This design was run with modified .lib files in place of the original ASAP7 PDK's. Gate delays, capacitances and power were changed (see the excerpt below), so these are not the results of the original ASAP7. The PDK's .lef, .gds and wire RC files are unchanged.

--- config.mk ---
export PLATFORM = asap7
export DESIGN_NAME = mem_wb_reg
export DESIGN_NICKNAME = d
export VERILOG_FILES = /design/src/rtl/mem_wb_reg.sv
export SDC_FILE = /design/constraint.sdc
export NUM_CORES = 1
export LEC_CHECK = 0
export BC_NLDM_LIB_FILES = /design/modified/asap7sc7p5t_AO_RVT_FF_nldm_211120.lib /design/modified/asap7sc7p5t_INVBUF_RVT_FF_nldm_220122.lib /design/modified/asap7sc7p5t_OA_RVT_FF_nldm_211120.lib /design/modified/asap7sc7p5t_SIMPLE_RVT_FF_nldm_211120.lib /design/modified/asap7sc7p5t_SEQ_RVT_FF_nldm_220123.lib
export BUFFER_PORTS_ARGS = -buffer_cell BUFx2_ASAP7_75t_R
export CAP_MARGIN = 40
export CORE_ASPECT_RATIO = 1.1
export CORE_UTILIZATION = 40
export CORNER = BC
export CTS_CLUSTER_SIZE = 24
export DETAILED_ROUTE_END_ITERATION = 8
export PLACE_DENSITY = 0.73
export SETUP_SLACK_MARGIN = 5.0
export SYNTH_ARGS = -nofsm -noshare
export SYNTH_HDL_FRONTEND = slang
export SYNTH_SLANG_ARGS = --single-unit
--- constraint.sdc ---
# times in ps, capacitances in fF
create_clock -name clk -period 300 [get_ports clk]
set_input_delay 15 -clock clk [delete_from_list [all_inputs] [get_ports clk]]
set_output_delay 15 -clock clk [all_outputs]
set_load 5 [all_outputs]
--- src/rtl/mem_wb_reg.sv ---
// MEM/WB pipeline register.
// Captures the MEM-stage instruction into write-back registers. Sub-word loads
// are aligned and extended before capture, so WB_data is ready for the register
// file. Also keeps counts of retired instructions and bubbles.
module mem_wb_reg #(
  parameter int CNT_W = 32
) (
  input  logic             clk,
  input  logic             rst_n,
  input  logic             stall,
  input  logic             flush,
  input  logic             in_valid,
  input  logic             RegWrite,
  input  logic             MemToReg,
  input  logic [1:0]       LoadSize,
  input  logic             LoadSigned,
  input  logic [31:0]      alu_out,
  input  logic [31:0]      douta,
  input  logic [4:0]       RegMux,
  input  logic             cnt_clr,
  output logic             WB_valid,
  output logic             WB_RegWrite,
  output logic [4:0]       WB_RegMux,
  output logic [31:0]      WB_data,
  output logic [31:0]      MEM_WB_alu_out,
  output logic [CNT_W-1:0] retire_cnt,
  output logic [15:0]      bubble_cnt
);

  localparam logic [CNT_W-1:0] CNT_ONE = {{(CNT_W-1){1'b0}}, 1'b1};
  localparam logic [15:0]      BUB_MAX = 16'hFFFF;

  logic        capture;
  logic        wr_en;
  logic        bub_inc;
  logic [7:0]  ld_byte;
  logic [15:0] ld_half;
  logic [31:0] load_data;
  logic [31:0] wb_src;

  // A capture is a normal pipeline advance; flush overrides stall.
  assign capture = !flush && !stall;

  // Register 0 is hard-wired to zero, so a write to it is dropped here.
  assign wr_en = RegWrite && in_valid && (RegMux != 5'd0);

  // Every flush edge inserts a bubble, as does an advance of a non-valid slot.
  assign bub_inc = flush || (capture && !in_valid);

  // Load alignment: pick the addressed byte/halfword and extend it.
  always_comb begin
    ld_byte   = douta[7:0];
    ld_half   = douta[15:0];
    load_data = douta;
    case (alu_out[1:0])
      2'b00:   ld_byte = douta[7:0];
      2'b01:   ld_byte = douta[15:8];
      2'b10:   ld_byte = douta[23:16];
      default: ld_byte = douta[31:24];
    endcase
    // alu_out[0] is ignored for halfwords; misaligned access just truncates.
    ld_half = alu_out[1] ? douta[31:16] : douta[15:0];
    case (LoadSize)
      2'b00:   load_data = LoadSigned ? {{24{ld_byte[7]}}, ld_byte}
                                      : {24'd0, ld_byte};
      2'b01:   load_data = LoadSigned ? {{16{ld_half[15]}}, ld_half}
                                      : {16'd0, ld_half};
      default: load_data = douta;
    endcase
  end

  assign wb_src = MemToReg ? load_data : alu_out;

  // Pipeline register: flush loads a bubble, stall holds, otherwise capture.
  always_ff @(posedge clk or negedge rst_n) begin
    if (!rst_n) begin
      WB_valid       <= 1'b0;
      WB_RegWrite    <= 1'b0;
      WB_RegMux      <= 5'd0;
      WB_data        <= 32'd0;
      MEM_WB_alu_out <= 32'd0;
    end else if (flush) begin
      WB_valid       <= 1'b0;
      WB_RegWrite    <= 1'b0;
      WB_RegMux      <= 5'd0;
      WB_data        <= 32'd0;
      MEM_WB_alu_out <= 32'd0;
    end else if (!stall) begin
      WB_valid       <= in_valid;
      WB_RegWrite    <= wr_en;
      WB_RegMux      <= RegMux;
      WB_data        <= wb_src;
      MEM_WB_alu_out <= alu_out;
    end
  end

  // Retired-instruction counter; wraps naturally, clear wins over increment.
  always_ff @(posedge clk or negedge rst_n) begin
    if (!rst_n) begin
      retire_cnt <= '0;
    end else if (cnt_clr) begin
      retire_cnt <= '0;
    end else if (capture && in_valid) begin
      retire_cnt <= retire_cnt + CNT_ONE;
    end
  end

  // Bubble counter; saturates at all-ones, clear wins over increment.
  always_ff @(posedge clk or negedge rst_n) begin
    if (!rst_n) begin
      bubble_cnt <= 16'd0;
    end else if (cnt_clr) begin
      bubble_cnt <= 16'd0;
    end else if (bub_inc && (bubble_cnt != BUB_MAX)) begin
      bubble_cnt <= bubble_cnt + 16'd1;
    end
  end

endmodule

--- asap7_excerpts/config.mk ---
# Some lines of asap7/config.mk
# The design's config.mk overrides what is set with ?=.
export DONT_USE_CELLS          = *x1p*_ASAP7* *xp*_ASAP7*
export DONT_USE_CELLS          += SDF* ICG*
export IO_PLACER_H             ?= M4
export IO_PLACER_V             ?= M5
export MIN_ROUTING_LAYER       ?= M2
export MIN_CLK_ROUTING_LAYER   ?= M4
export MAX_ROUTING_LAYER       ?= M7
--- asap7_excerpts/tech.lef ---
# Some lines of asap7/lef/asap7_tech_1x_201209.lef
LAYER M1
  TYPE ROUTING ;
  DIRECTION VERTICAL ;
  PITCH 0.036 ;
  WIDTH 0.018 ;
END M1
LAYER M2
  TYPE ROUTING ;
  DIRECTION HORIZONTAL ;
  WIDTH 0.018 ;
  PITCH 0.045 0.036 ;
END M2
LAYER M3
  TYPE ROUTING ;
  DIRECTION VERTICAL ;
  PITCH 0.036 ;
  WIDTH 0.018 ;
END M3
LAYER M4
  TYPE ROUTING ;
  DIRECTION HORIZONTAL ;
  PITCH 0.048 ;
  WIDTH 0.024 ;
END M4
LAYER M5
  TYPE ROUTING ;
  DIRECTION VERTICAL ;
  PITCH 0.048 ;
  WIDTH 0.024 ;
END M5
LAYER M6
  TYPE ROUTING ;
  DIRECTION HORIZONTAL ;
  PITCH 0.064 ;
  WIDTH 0.032 ;
END M6
LAYER M7
  TYPE ROUTING ;
  DIRECTION VERTICAL ;
  PITCH 0.064 ;
  WIDTH 0.032 ;
  TYPE ROUTING ;
  DIRECTION VERTICAL ;
END M7
# Some lines of asap7/lef/asap7sc7p5t_28_R_1x_220121a.lef
SITE asap7sc7p5t
  CLASS CORE ;
  SIZE 0.054 BY 0.270 ;
END asap7sc7p5t
--- asap7_excerpts/setRC.tcl ---
# Some lines of asap7/setRC.tcl
# kohm/um and fF/um, for estimates until the routed wires are extracted.
set_layer_rc -layer M2 -resistance 4.62311E-02 -capacitance 1.84542E-01
set_layer_rc -layer M3 -resistance 3.63251E-02 -capacitance 1.53955E-01
set_layer_rc -layer M4 -resistance 2.03083E-02 -capacitance 1.89434E-01
set_layer_rc -layer M5 -resistance 1.93005E-02 -capacitance 1.71593E-01
set_layer_rc -layer M6 -resistance 1.18619E-02 -capacitance 1.76146E-01
set_layer_rc -layer M7 -resistance 1.25311E-02 -capacitance 1.47030E-01
set_wire_rc -signal -resistance 3.23151E-02 -capacitance 1.73323E-01
set_wire_rc -clock -resistance 5.13971E-02 -capacitance 1.44549E-01
--- asap7_excerpts/modified/cells.lib ---
/* modified .lib (not the original values) */
/* Excerpt of the modified library that the flow read. Cells: for some kinds of gate, the type with
   the most instances after synthesis of run 1. It also covers part of the worst setup path after
   synthesis of run 1. Some of that path's arcs have their delay table, with only the index points
   near the path's slews and loads. The other tables are samples, cut to their first index points.
   Units and nominal conditions, the same in each file, are given once. Everything else is left out.
   */
/* /design/modified/asap7sc7p5t_AO_RVT_FF_nldm_211120.lib (modified) */
library (asap7sc7p5t_AO_RVT_FF_nldm_211120) {
  delay_model : table_lookup;
  capacitive_load_unit (1,ff);
  leakage_power_unit : "1pW";
  time_unit : "1ps";
  voltage_unit : "1V";
  nom_voltage : 0.77;
  lu_table_template (delay_template_7x7_x1) {
    variable_1 : input_net_transition;
    variable_2 : total_output_net_capacitance;
  }
  power_lut_template (power_template_7x7_x1) {
    variable_1 : input_transition_time;
    variable_2 : total_output_net_capacitance;
  }
  cell (AO21x1_ASAP7_75t_R) {
    area : 0.08748;
    leakage_power () {
      value : 98.4181;
    }
    pin (Y) {
      direction : output;
      function : "(A1 * A2) + (B)";
      timing () {
        related_pin : "A1";
        timing_sense : positive_unate;
        timing_type : combinational;
        cell_rise (delay_template_7x7_x1) {
          index_1 ("5, 10");
          index_2 ("0.72, 1.44, 2.88");
          values ( \
            "12.1824, 14.4298, 18.4553", \
            "13.0499, 15.3009, 19.321" \
          );
        }
      }
      internal_power () {
        related_pin : "B";
        when : "(!A1 * !A2)";
        rise_power (power_template_7x7_x1) {
          index_1 ("5, 10, 20");
          index_2 ("0.72, 1.44, 2.88");
          values ( \
            "0.139511, 0.146074, 0.151766", \
            "0.132812, 0.138212, 0.144104", \
            "0.12889, 0.133785, 0.140007" \
          );
        }
      }
    }
    pin (A1) {
      direction : input;
      capacitance : 0.551807;
    }
    pin (A2) {
      direction : input;
      capacitance : 0.564414;
    }
    pin (B) {
      direction : input;
      capacitance : 0.564672;
    }
  }
}
/* /design/modified/asap7sc7p5t_INVBUF_RVT_FF_nldm_220122.lib (modified) */
library (asap7sc7p5t_INVBUF_RVT_FF_nldm_211120) {
  lu_table_template (delay_template_7x7_x1) {
    variable_1 : input_net_transition;
    variable_2 : total_output_net_capacitance;
  }
  cell (BUFx2_ASAP7_75t_R) {
    area : 0.0729;
    leakage_power () {
      value : 74.8016;
    }
    pin (Y) {
      direction : output;
      function : "A";
    }
    pin (A) {
      direction : input;
      capacitance : 0.502027;
    }
  }
  cell (BUFx6f_ASAP7_75t_R) {
    area : 0.1458;
    pin (Y) {
      direction : output;
      function : "A";
      timing () {
        related_pin : "A";
        timing_sense : positive_unate;
        timing_type : combinational;
        cell_fall (delay_template_7x7_x1) {
          index_1 ("5, 10, 20, 40");
          index_2 ("2.88, 5.76, 11.52");
          values ( \
            "9.32968, 10.6344, 12.827", \
            "10.6921, 11.9873, 14.196", \
            "13.1525, 14.4678, 16.636", \
            "16.6838, 18.072, 20.3408" \
          );
        }
      }
    }
    pin (A) {
      direction : input;
      capacitance : 1.15985;
    }
  }
  cell (INVx1_ASAP7_75t_R) {
    area : 0.04374;
    leakage_power () {
      value : 30.6592;
    }
    pin (Y) {
      direction : output;
      function : "!A";
      timing () {
        related_pin : "A";
        timing_sense : negative_unate;
        timing_type : combinational;
        cell_rise (delay_template_7x7_x1) {
          index_1 ("5, 10");
          index_2 ("0.72, 1.44, 2.88");
          values ( \
            "3.91253, 5.40021, 8.31334", \
            "5.02593, 6.66703, 9.56703" \
          );
        }
      }
    }
    pin (A) {
      direction : input;
      capacitance : 0.861482;
    }
  }
}
/* /design/modified/asap7sc7p5t_OA_RVT_FF_nldm_211120.lib (modified) */
library (asap7sc7p5t_OA_RVT_FF_nldm_211120) {
  lu_table_template (delay_template_7x7_x1) {
    variable_1 : input_net_transition;
    variable_2 : total_output_net_capacitance;
  }
  cell (OA21x2_ASAP7_75t_R) {
    area : 0.10206;
    leakage_power () {
      value : 138.52;
    }
    pin (Y) {
      direction : output;
      function : "(A1 * B) + (A2 * B)";
    }
    pin (A1) {
      direction : input;
      capacitance : 0.822415;
    }
    pin (A2) {
      direction : input;
      capacitance : 0.862492;
    }
    pin (B) {
      direction : input;
      capacitance : 0.846307;
    }
  }
  cell (OAI21x1_ASAP7_75t_R) {
    area : 0.11664;
    pin (Y) {
      direction : output;
      function : "(!A1 * !A2) + (!B)";
      timing () {
        related_pin : "A2";
        timing_sense : negative_unate;
        timing_type : combinational;
        cell_rise (delay_template_7x7_x1) {
          index_1 ("10, 20, 40");
          index_2 ("0.72, 1.44");
          values ( \
            "5.4541, 6.63493", \
            "6.58583, 7.93464", \
            "8.22715, 9.87424" \
          );
        }
      }
    }
    pin (A1) {
      direction : input;
      capacitance : 1.64815;
    }
    pin (A2) {
      direction : input;
      capacitance : 1.43496;
    }
    pin (B) {
      direction : input;
      capacitance : 1.83392;
    }
  }
}
/* /design/modified/asap7sc7p5t_SIMPLE_RVT_FF_nldm_211120.lib (modified) */
library (asap7sc7p5t_SIMPLE_RVT_FF_nldm_250407) {
  lu_table_template (delay_template_7x7) {
    variable_1 : input_net_transition;
    variable_2 : total_output_net_capacitance;
  }
  power_lut_template (power_template_7x7) {
    variable_1 : input_transition_time;
    variable_2 : total_output_net_capacitance;
  }
  cell (AND2x2_ASAP7_75t_R) {
    area : 0.08748;
    cell_leakage_power : 87.7339;
    leakage_power () {
      value : 87.7339;
    }
    pin (Y) {
      direction : output;
      function : "(A * B)";
      internal_power () {
        related_pin : "B";
        rise_power (power_template_7x7) {
          index_1 ("5, 10, 20");
          index_2 ("1.44, 2.88");
          values ( \
            "0.485078, 0.501277", \
            "0.477743, 0.491902", \
            "0.468513, 0.47727" \
          );
        }
      }
    }
    pin (A) {
      direction : input;
      capacitance : 0.72953;
    }
    pin (B) {
      direction : input;
      capacitance : 0.744344;
    }
  }
  cell (AND3x2_ASAP7_75t_R) {
    area : 0.10206;
    pin (Y) {
      direction : output;
      function : "(A * B * C)";
      timing () {
        related_pin : "C";
        timing_sense : positive_unate;
        timing_type : combinational;
        cell_rise (delay_template_7x7) {
          index_1 ("5, 10");
          index_2 ("1.44, 2.88, 5.76");
          values ( \
            "16.6876, 19.0329, 22.9201", \
            "17.2452, 19.5871, 23.4765" \
          );
        }
      }
    }
    pin (A) {
      direction : input;
      capacitance : 0.843823;
    }
    pin (B) {
      direction : input;
      capacitance : 0.789912;
    }
    pin (C) {
      direction : input;
      capacitance : 0.832718;
    }
  }
  cell (NAND2x1_ASAP7_75t_R) {
    area : 0.08748;
    cell_leakage_power : 81.7855;
    leakage_power () {
      value : 81.7855;
    }
    pin (Y) {
      direction : output;
      function : "(!A) + (!B)";
      timing () {
        related_pin : "A";
        timing_sense : negative_unate;
        timing_type : combinational;
        cell_rise (delay_template_7x7) {
          index_1 ("5, 10");
          index_2 ("0.72, 1.44, 2.88");
          values ( \
            "4.80806, 6.04946, 8.46257", \
            "5.82427, 7.07308, 9.50262" \
          );
        }
      }
    }
    pin (A) {
      direction : input;
      capacitance : 1.07898;
    }
    pin (B) {
      direction : input;
      capacitance : 1.08055;
    }
  }
  cell (NOR2x1_ASAP7_75t_R) {
    area : 0.08748;
    cell_leakage_power : 33.9459;
    leakage_power () {
      value : 33.9459;
    }
    pin (Y) {
      direction : output;
      function : "(!A * !B)";
      timing () {
        related_pin : "A";
        timing_sense : negative_unate;
        timing_type : combinational;
        cell_rise (delay_template_7x7) {
          index_1 ("5, 10, 20");
          index_2 ("0.72, 1.44, 2.88");
          values ( \
            "5.90341, 7.54702, 10.7617", \
            "6.96379, 8.65986, 11.8906", \
            "8.3299, 10.3521, 13.942" \
          );
        }
      }
    }
    pin (A) {
      direction : input;
      capacitance : 1.27464;
    }
    pin (B) {
      direction : input;
      capacitance : 1.2919;
    }
  }
  cell (OR2x2_ASAP7_75t_R) {
    area : 0.08748;
    cell_leakage_power : 119.615;
    leakage_power () {
      value : 119.615;
    }
    pin (Y) {
      direction : output;
      function : "(A) + (B)";
    }
    pin (A) {
      direction : input;
      capacitance : 0.505225;
    }
    pin (B) {
      direction : input;
      capacitance : 0.503397;
    }
  }
  cell (OR4x2_ASAP7_75t_R) {
    area : 0.11664;
    pin (Y) {
      direction : output;
      function : "(A) + (B) + (C) + (D)";
      timing () {
        related_pin : "D";
        timing_sense : positive_unate;
        timing_type : combinational;
        cell_fall (delay_template_7x7) {
          index_1 ("5, 10, 20");
          index_2 ("2.88, 5.76");
          values ( \
            "28.6041, 32.9046", \
            "29.2651, 33.5621", \
            "30.4664, 34.7664" \
          );
        }
      }
    }
    pin (A) {
      direction : input;
      capacitance : 0.578119;
    }
    pin (B) {
      direction : input;
      capacitance : 0.540294;
    }
    pin (C) {
      direction : input;
      capacitance : 0.538281;
    }
    pin (D) {
      direction : input;
      capacitance : 0.554149;
    }
  }
  cell (OR5x1_ASAP7_75t_R) {
    area : 0.11664;
    pin (Y) {
      direction : output;
      function : "(A) + (B) + (C) + (D) + (E)";
      timing () {
        related_pin : "C";
        timing_sense : positive_unate;
        timing_type : combinational;
        cell_fall (delay_template_7x7) {
          index_1 ("5, 10, 20, 40");
          index_2 ("0.72, 1.44");
          values ( \
            "24.382, 26.9897", \
            "25.1572, 27.7633", \
            "26.6288, 29.2327", \
            "29.3072, 31.9557" \
          );
        }
      }
    }
    pin (A) {
      direction : input;
      capacitance : 0.499259;
    }
    pin (B) {
      direction : input;
      capacitance : 0.459781;
    }
    pin (C) {
      direction : input;
      capacitance : 0.458017;
    }
    pin (D) {
      direction : input;
      capacitance : 0.458374;
    }
    pin (E) {
      direction : input;
      capacitance : 0.494251;
    }
  }
  cell (TIEHIx1_ASAP7_75t_R) {
    area : 0.04374;
    cell_leakage_power : 0.812955;
    leakage_power () {
      value : 0.812955;
    }
    pin (H) {
      direction : output;
      function : "1";
    }
  }
  cell (XNOR2x2_ASAP7_75t_R) {
    area : 0.16038;
    cell_leakage_power : 120.405;
    leakage_power () {
      value : 120.405;
    }
    pin (Y) {
      direction : output;
      function : "(A * B) + (!A * !B)";
      timing () {
        related_pin : "A";
        timing_sense : non_unate;
        timing_type : combinational;
        cell_rise (delay_template_7x7) {
          index_1 ("5, 10");
          index_2 ("1.44, 2.88");
          values ( \
            "12.2338, 13.5716", \
            "12.9155, 14.2565" \
          );
        }
      }
    }
    pin (A) {
      direction : input;
      capacitance : 1.04977;
    }
    pin (B) {
      direction : input;
      capacitance : 0.98391;
    }
  }
}
/* /design/modified/asap7sc7p5t_SEQ_RVT_FF_nldm_220123.lib (modified) */
library (asap7sc7p5t_SEQ_RVT_FF_nldm_220123) {
  lu_table_template (delay_template_7x7) {
    variable_1 : input_net_transition;
    variable_2 : total_output_net_capacitance;
  }
  power_lut_template (passive_power_template_7x1) {
    variable_1 : input_transition_time;
  }
  cell (DFFASRHQNx1_ASAP7_75t_R) {
    area : 0.37908;
    leakage_power () {
      value : 228.805;
    }
    pin (QN) {
      direction : output;
      function : "IQN";
      timing () {
        related_pin : "CLK";
        timing_sense : non_unate;
        timing_type : rising_edge;
        cell_fall (delay_template_7x7) {
          index_1 ("5, 10");
          index_2 ("2.88, 5.76");
          values ( \
            "35.0675, 42.2924", \
            "36.2209, 43.4437" \
          );
        }
      }
    }
    pin (CLK) {
      direction : input;
      capacitance : 0.457868;
      internal_power () {
        when : "(!D * !RESETN * !SETN * !QN)";
        rise_power (passive_power_template_7x1) {
          index_1 ("5, 10, 20");
          values ( \
            "0.26091, 0.257135, 0.253478" \
          );
        }
      }
    }
    pin (D) {
      direction : input;
      capacitance : 0.56732;
    }
    pin (RESETN) {
      direction : input;
      capacitance : 0.730647;
    }
    pin (SETN) {
      direction : input;
      capacitance : 1.05966;
    }
    ff (IQN,IQNN) {
      clear : "!SETN";
      clocked_on : "CLK";
      next_state : "!D";
      preset : "!RESETN";
    }
  }
}
(results with the modified .lib)
# Cells and area after synthesis of run 1, for the excerpt's cell types
# synth_cells_by_type
cell_type	n	total_area_um2
INVx1	132	5.774
DFFASRHQNx1	119	45.111
AND2x2	107	9.360
AO21x1	84	7.348
BUFx2	43	3.135
OR2x2	33	2.887
OA21x2	24	2.449
XNOR2x2	19	3.047
OR5x1	16	1.866
NOR2x1	16	1.400
NAND2x1	11	0.962
OAI21x1	7	0.816
BUFx6f	3	0.437
OR4x2	2	0.233
AND3x2	2	0.204
TIEHIx1	1	0.044
other types (23)	160	19.100
total	779	104.174

# Worst setup path after synthesis of run 1, arc by arc
# Ideal clock, no wire load.
# synth_path_start
path_type	register -> register
launch_clk_at_ps	0.0
# synth_path_arcs
cell_type	arc	edges	input_slew_ps	load_fF	arc_delay_ps	out_arrival_ps
DFFASRHQNx1	CLK -> QN	rise -> fall	0.0	3.44	35.3	35.3
OR5x1	C -> Y	fall -> fall	22.1	1.11	28.3	63.7
OR4x2	D -> Y	fall -> fall	11.1	4.91	32.4	96.1
BUFx6f	A -> Y	fall -> fall	17.4	5.20	13.6	109.6
OR5x1	C -> Y	fall -> fall	6.5	1.43	27.2	136.8
OAI21x1	A2 -> Y	fall -> rise	12.5	0.83	5.9	142.8
AND3x2	C -> Y	rise -> rise	7.6	0.57	15.6	158.3
# synth_path_end
t_arrival_ps	158.3
required_time_ps	289.0
path_slack_ps	130.7

(results with the modified .lib)
==> results of run 1 <==
==> cells in the mapped netlist, types with 2 or more instances <==
cell type and count:
OA211x2 9, AOI22x1 6, AND3x2 2, AO32x1 26, OA21x2 24, AOI221x1 9
OR5x1 16, BUFx2 43, BUFx3 5, AO221x1 21, AOI211x1 2, OR4x1 14
BUFx6f 3, OR3x1 25, NOR2x1 16, NAND2x1 11, OR4x2 2, XNOR2x2 19
AND4x1 3, NOR3x1 2, XNOR2x1 2, AND3x1 24, INVx1 132, DFFASRHQNx1 119
OR2x2 33, OAI21x1 7, AO21x1 84, AOI21x1 3, AND2x2 107
==> power by group <==
group          switching [mW]  internal [mW]
Sequential             0.0119          0.311
Combinational           0.184          0.138
Clock                   0.259          0.532
Total                   0.455          0.981
==> logic make-up after synthesis <==
| family | count (synthesis) |
|---|---|
| other cells | 1 |
| buf+inv | 184 |
| xor+xnor | 21 |
| compound gates | 195 |
| simple gates | 259 |
| flops | 119 |
==> tightest hold or removal path: stages <==
cell	delay, ps
BUFx2	8
BUFx2	9
BUFx2	14
BUFx2	17
==> per-stage QoR <==
stage | instances | cell area (µm²) | util (%) | hold slack [ps] | setup WS (ps)
global placement | 1175 | 124.0 | 48.31 | 32.03 | 98.52
floorplan | 897 | 109.3 | - | 2.322 | 130.7
detailed placement | 1177 | 124.7 | 48.56 | 21.85 | 96.46
CTS | 1299 | 137.3 | 53.48 | 0.1119 | 110.7
global route | 1305 | 137.7 | 53.65 | 0.09613 | 105.2
finish | 1305 | 137.7 | 53.65 | 0.9240 | 108.3
==> worst max-delay path by stage <==
stage / from / end / slack [ps] / depth (start not counted)
global placement: LoadSize[1] / WB_data[28] / 99 / 6
floorplan: retire_cnt[5] / retire_cnt[30] / 131 / 6
finish: retire_cnt[5] / retire_cnt[23] / 108 / 5
global route: retire_cnt[5] / retire_cnt[23] / 105 / 5
CTS: retire_cnt[5] / retire_cnt[23] / 111 / 5
detailed placement: LoadSize[1] / WB_data[26] / 96 / 6
==> flip-flops by register name (all words and copies together), names as in the netlist <==
register        flops
retire_cnt         32
WB_RegWrite         1
WB_RegMux           5
WB_data            32
MEM_WB_alu_out     32
WB_valid            1
bubble_cnt         16
==> cell type report <==
cell class                 count  area, µm²
clock buffer                  23      5.468
clock inverter                 9     0.6124
fill                        1342      119.0
inverter                     132      5.774
multi-input combinational    475      49.12
sequential                   119      45.11
tap                          124      3.616
tie                          119      5.205
timing repair buffer         304      22.83
==> per-layer routing <==
metal	vias to the layer above	part of all wire, %	global-route usage, %
M5	0	3.0	2.519
M6	0	0	0
M4	103	13	4.183
M7	-	0	0
M1	3288	-	-
M2	4716	35	22.14
M3	648	49	19.63
==> repair_timing <==
| item | in CTS | in global routing |
|---|---|---|
| endpoints found under the setup margin | 0 | 0 |
| endpoints found under the hold margin | 167 | 6 |
| hold buffers | 90 | 6 |
==> out/qor.yml, run 1 <==
clk_pin_slew_worst_paths_ps: 9
final_common_cell: "BUFx2"
m3_length_um: 1317
max_freq_mhz: 5215
final_cell_mix: "BUFx2 (294), INVx1 (132), DFFASRHQNx1 (119), TIEHIx1 (119), AND2x2 (107)"
n_antenna_cell: 0
worst_pin_slew_ps: 108.2
post-cts-setup-buffers: 0
post-synth-top-area-cell: "DFFASRHQNx1"
final_antenna_net_count: 0
drive_gt1_share_pct: 45.55
synth.top_cell.area_share_pct: 43.30
synthDistinctLibCells: 39
final_max_slew_viol_count: 0
peakVddDrop_mv: 5.407
routed-wl-m4_um: 355
syn_inst: 779
first_pass_iters: 4
cts_made_buffers: 17
synth_area_leaders: "DFFASRHQNx1 (43%), AND2x2 (9.0%), AO21x1 (7.1%)"
power_leakage_nw: 71.46
drv_cap: 0
yosysWarnings: 1
grt-ovfl-total: 0
crit_fanout: 25
max_stage_delay_ps: 47
synthAdderAreaFrac_pct: 0
cts_tree: "built"
crit_path_cell_trace: "OR5x1, OR4x2, OR5x1, XNOR2x2, AND2x2"
period_minus_slack_ps: 191.7
crit_family: "simple AND/OR/NAND/NOR gates"
final-hold-violation-count: 0
critical_path.slowest_cell: "OR4x2"
synth_ff_type: "DFFASRHQNx1"
wl_um: 2702
fin_nets: 1248
initial_core_util_pct: 40.58
cts_buffer_depth: 2
io_buffers: 198
yosysSeqAreaShare_pct: 43.30
p_per_area_nw_per_um2: 10420
critPathBufInv: 0
globalRouteTotalUtil_pct: 9.884
die_area_um2: 329.0
avgSynthCellArea_um2: 0.1337
finalSetupViolCount: 0
cts_resized: 0
synth_compound_area_share_pct: 21.04
crit_path_start_kind: "flop"
wl_per_cell_um: 2.070
r2r_setup_slack_ps: 108
die-width_um: 17.39
power_mw: 1.436
ys_ff_latch: 119
async_flop_share_pct: 100.0
arrival_ps: 227
place_hpwl_um: 1936
cp-end-kind: "flop"
cts.sink_count: 119
grt_pass1_wl_um: 4183
syn_to_final_growth_pct: 32.22
htree_levels: 4
grt_max_degree: 54
min_path_type: "in -> async"
grt_setup_unrepaired: "false"
finClkSkew_ps: 3.354
root_buffer: "BUFx4"
place.gp.congestion: 0.5591
grt_pass1_vias: 8132
finalCritPeriodShare_pct: 63.91
rows: 62
drc: 0
required_ps: 335
critPathKind: "reg -> reg"
drt_iter0_markers: 211
synthXorXnorAreaFrac_pct: 3.261
post_drt_via_cell_ratio: 6.709
totalNegativeSetupSlack_ps: 0
clock_latency_ps: 47
regToRegStartpoint: "retire_cnt[5]"
via_count: 8755
core_um2: 256.7
die_h_um: 18.93
crit_top_cell: "OR5x1"
pin_count: 199
reg2regPathDepth: 5
synth_simple_gate_area_share_pct: 22.86
synth_area_um2: 104.2
m2Wirelength_um: 948
synth_comb_area_leader: "simple AND/OR/NAND/NOR gates"
outcome: "finished clean"
relSlewSlack_pct: 66.18
reg2reg_to: "retire_cnt[23]"
Note: power is estimated with default switching activity, not from simulation.
==> inputs of run 2 (changes only) <==
Settings changed: PLACE_DENSITY 0.73 to 0.75.
Clock period 300 ps to 170 ps, I/O delays scaled along.
(results with the modified .lib)
==> out/qor.yml, run 2 (synthesized netlist as in run 1, its figures left out) <==
grt_pass1_wl_um: 4483
drt_iter0_markers: 236
finalCritPeriodShare_pct: 95.55
place.gp.congestion: 0.5538
cts_resized: 0
die_area_um2: 329.0
final_cell_mix: "BUFx2 (353), INVx1 (132), DFFASRHQNx1 (119), TIEHIx1 (119), AND2x2 (107)"
post_drt_via_cell_ratio: 6.640
final_max_slew_viol_count: 0
grt_pass1_vias: 8661
finalSetupViolCount: 0
cp-end-kind: "flop"
relSlewSlack_pct: 74.64
m3_length_um: 1420
via_count: 9323
initial_core_util_pct: 40.58
outcome: "finished clean"
period_minus_slack_ps: 162.4
grt_max_degree: 44
grt_setup_unrepaired: "true"
wl_um: 2879
root_buffer: "BUFx4"
num-fill-cells: 1312
largestRegisters: "MEM_WB_alu_out (32), WB_data (32), retire_cnt (32)"
place_area_um2: 127.7
cts_made_buffers: 17
arrival_ps: 196
totalNegativeSetupSlack_ps: 0
max_freq_mhz: 6157
clk_pin_slew_worst_paths_ps: 8
finClkSkew_ps: 3.193
clock_latency_ps: 46
io_buffers: 198
final_common_cell: "BUFx2"
final-hold-violation-count: 0
r2r_setup_slack_ps: 8
power_leakage_nw: 78.29
fin_nets: 1347
drv_cap: 0
pin_count: 199
min_path_type: "in -> reg"
final_cell_area_um2: 145.6
wl_per_cell_um: 2.051
final_core_util_pct: 56.70
crit_fanout: 5
syn_to_final_growth_pct: 39.72
core_um2: 256.7
worst_pin_slew_ps: 81.14
drc: 0
globalRouteTotalUtil_pct: 10.58
n_antenna_cell: 0
m2Wirelength_um: 953
peakVddDrop_mv: 8.125
rows: 62
drive_gt1_share_pct: 49.69
cts.sink_count: 119
die-width_um: 17.39
final_antenna_net_count: 0
cts_buffer_depth: 2
required_ps: 204
htree_levels: 4
die_h_um: 18.93
place_hpwl_um: 2029
cts_tree: "built"
first_pass_iters: 5
grt-ovfl-total: 0
critPathKind: "reg -> reg"
p_per_area_nw_per_um2: 17650
crit_path_start_kind: "flop"
routed-wl-m4_um: 419
## run 2: through the flow
stage	setup slack (ps)	instances	hold WS, ps	power (mW)
floorplan	4.623	897	-4.178	0.9398
global placement	3.267	1212	24.72	1.100
detailed placement	2.900	1212	25.36	1.103
CTS	5.234	1388	0.2066	2.572
global route	4.265	1404	0.1914	2.643
finish	7.571	1404	3.156	2.569
## run 2: worst paths after layout
check / from / to / depth (start not counted)
setup reg to reg: retire_cnt[5] / retire_cnt[28] / 6
hold reg to reg: bubble_cnt[8] / bubble_cnt[8] / 1
min in group asynchronous: rst_n / WB_data[31] / 5
max in group asynchronous: rst_n / WB_data[2] / 5
setup / recovery: retire_cnt[5] / retire_cnt[28] / 6
hold / removal: alu_out[3] / WB_data[3] / 4
## run 2: power breakdown
part	internal [mW]	total (mW)	switching (mW)
registers	0.549	0.570	0.0209
logic	0.272	0.609	0.337
clock network	0.955	1.39	0.436
total	1.78	2.57	0.793
## run 2: layout make-up
cell class | instances | area, µm² | area share (%)
multi-input cells | 476 | 49.22 | 33.82
tie cells | 119 | 5.205 | 3.576
inverters | 132 | 5.774 | 3.967
clock inverters | 6 | 0.3791 | 0.2604
repair buffers | 402 | 30.56 | 21.00
well taps | 124 | 3.616 | 2.484
flip-flops and latches | 119 | 45.11 | 30.99
clock buffers | 26 | 5.686 | 3.907
## run 2: layer usage
layer / share of wire, % / global-route usage, % / vias up
M7: 0 / 0 / -
M6: 0 / 0 / 0
M5: 3.0 / 2.555 / 0
M4: 15 / 4.719 / 107
M3: 49 / 21.29 / 807
M2: 33 / 23.25 / 4918
M1: - / - / 3491
## run 2: worst max-delay path: stages (launching register included)
cell and delay, ps:
DFFASRHQNx1 30, OR5x1 29, OR4x2 29, BUFx3 14, OR5x1 24, XNOR2x2 12
AND2x2 10
## run 2: what timing repair did
| item | CTS | global route |
|---|---|---|
| hold buffers | 141 | 13 |
| gates cloned | 1 | 0 |
| pin swaps | 2 | 3 |
| hold endpoints to repair | 108 | 13 |
| setup buffers | 2 | 3 |
| setup endpoints to repair | 6 | 7 |
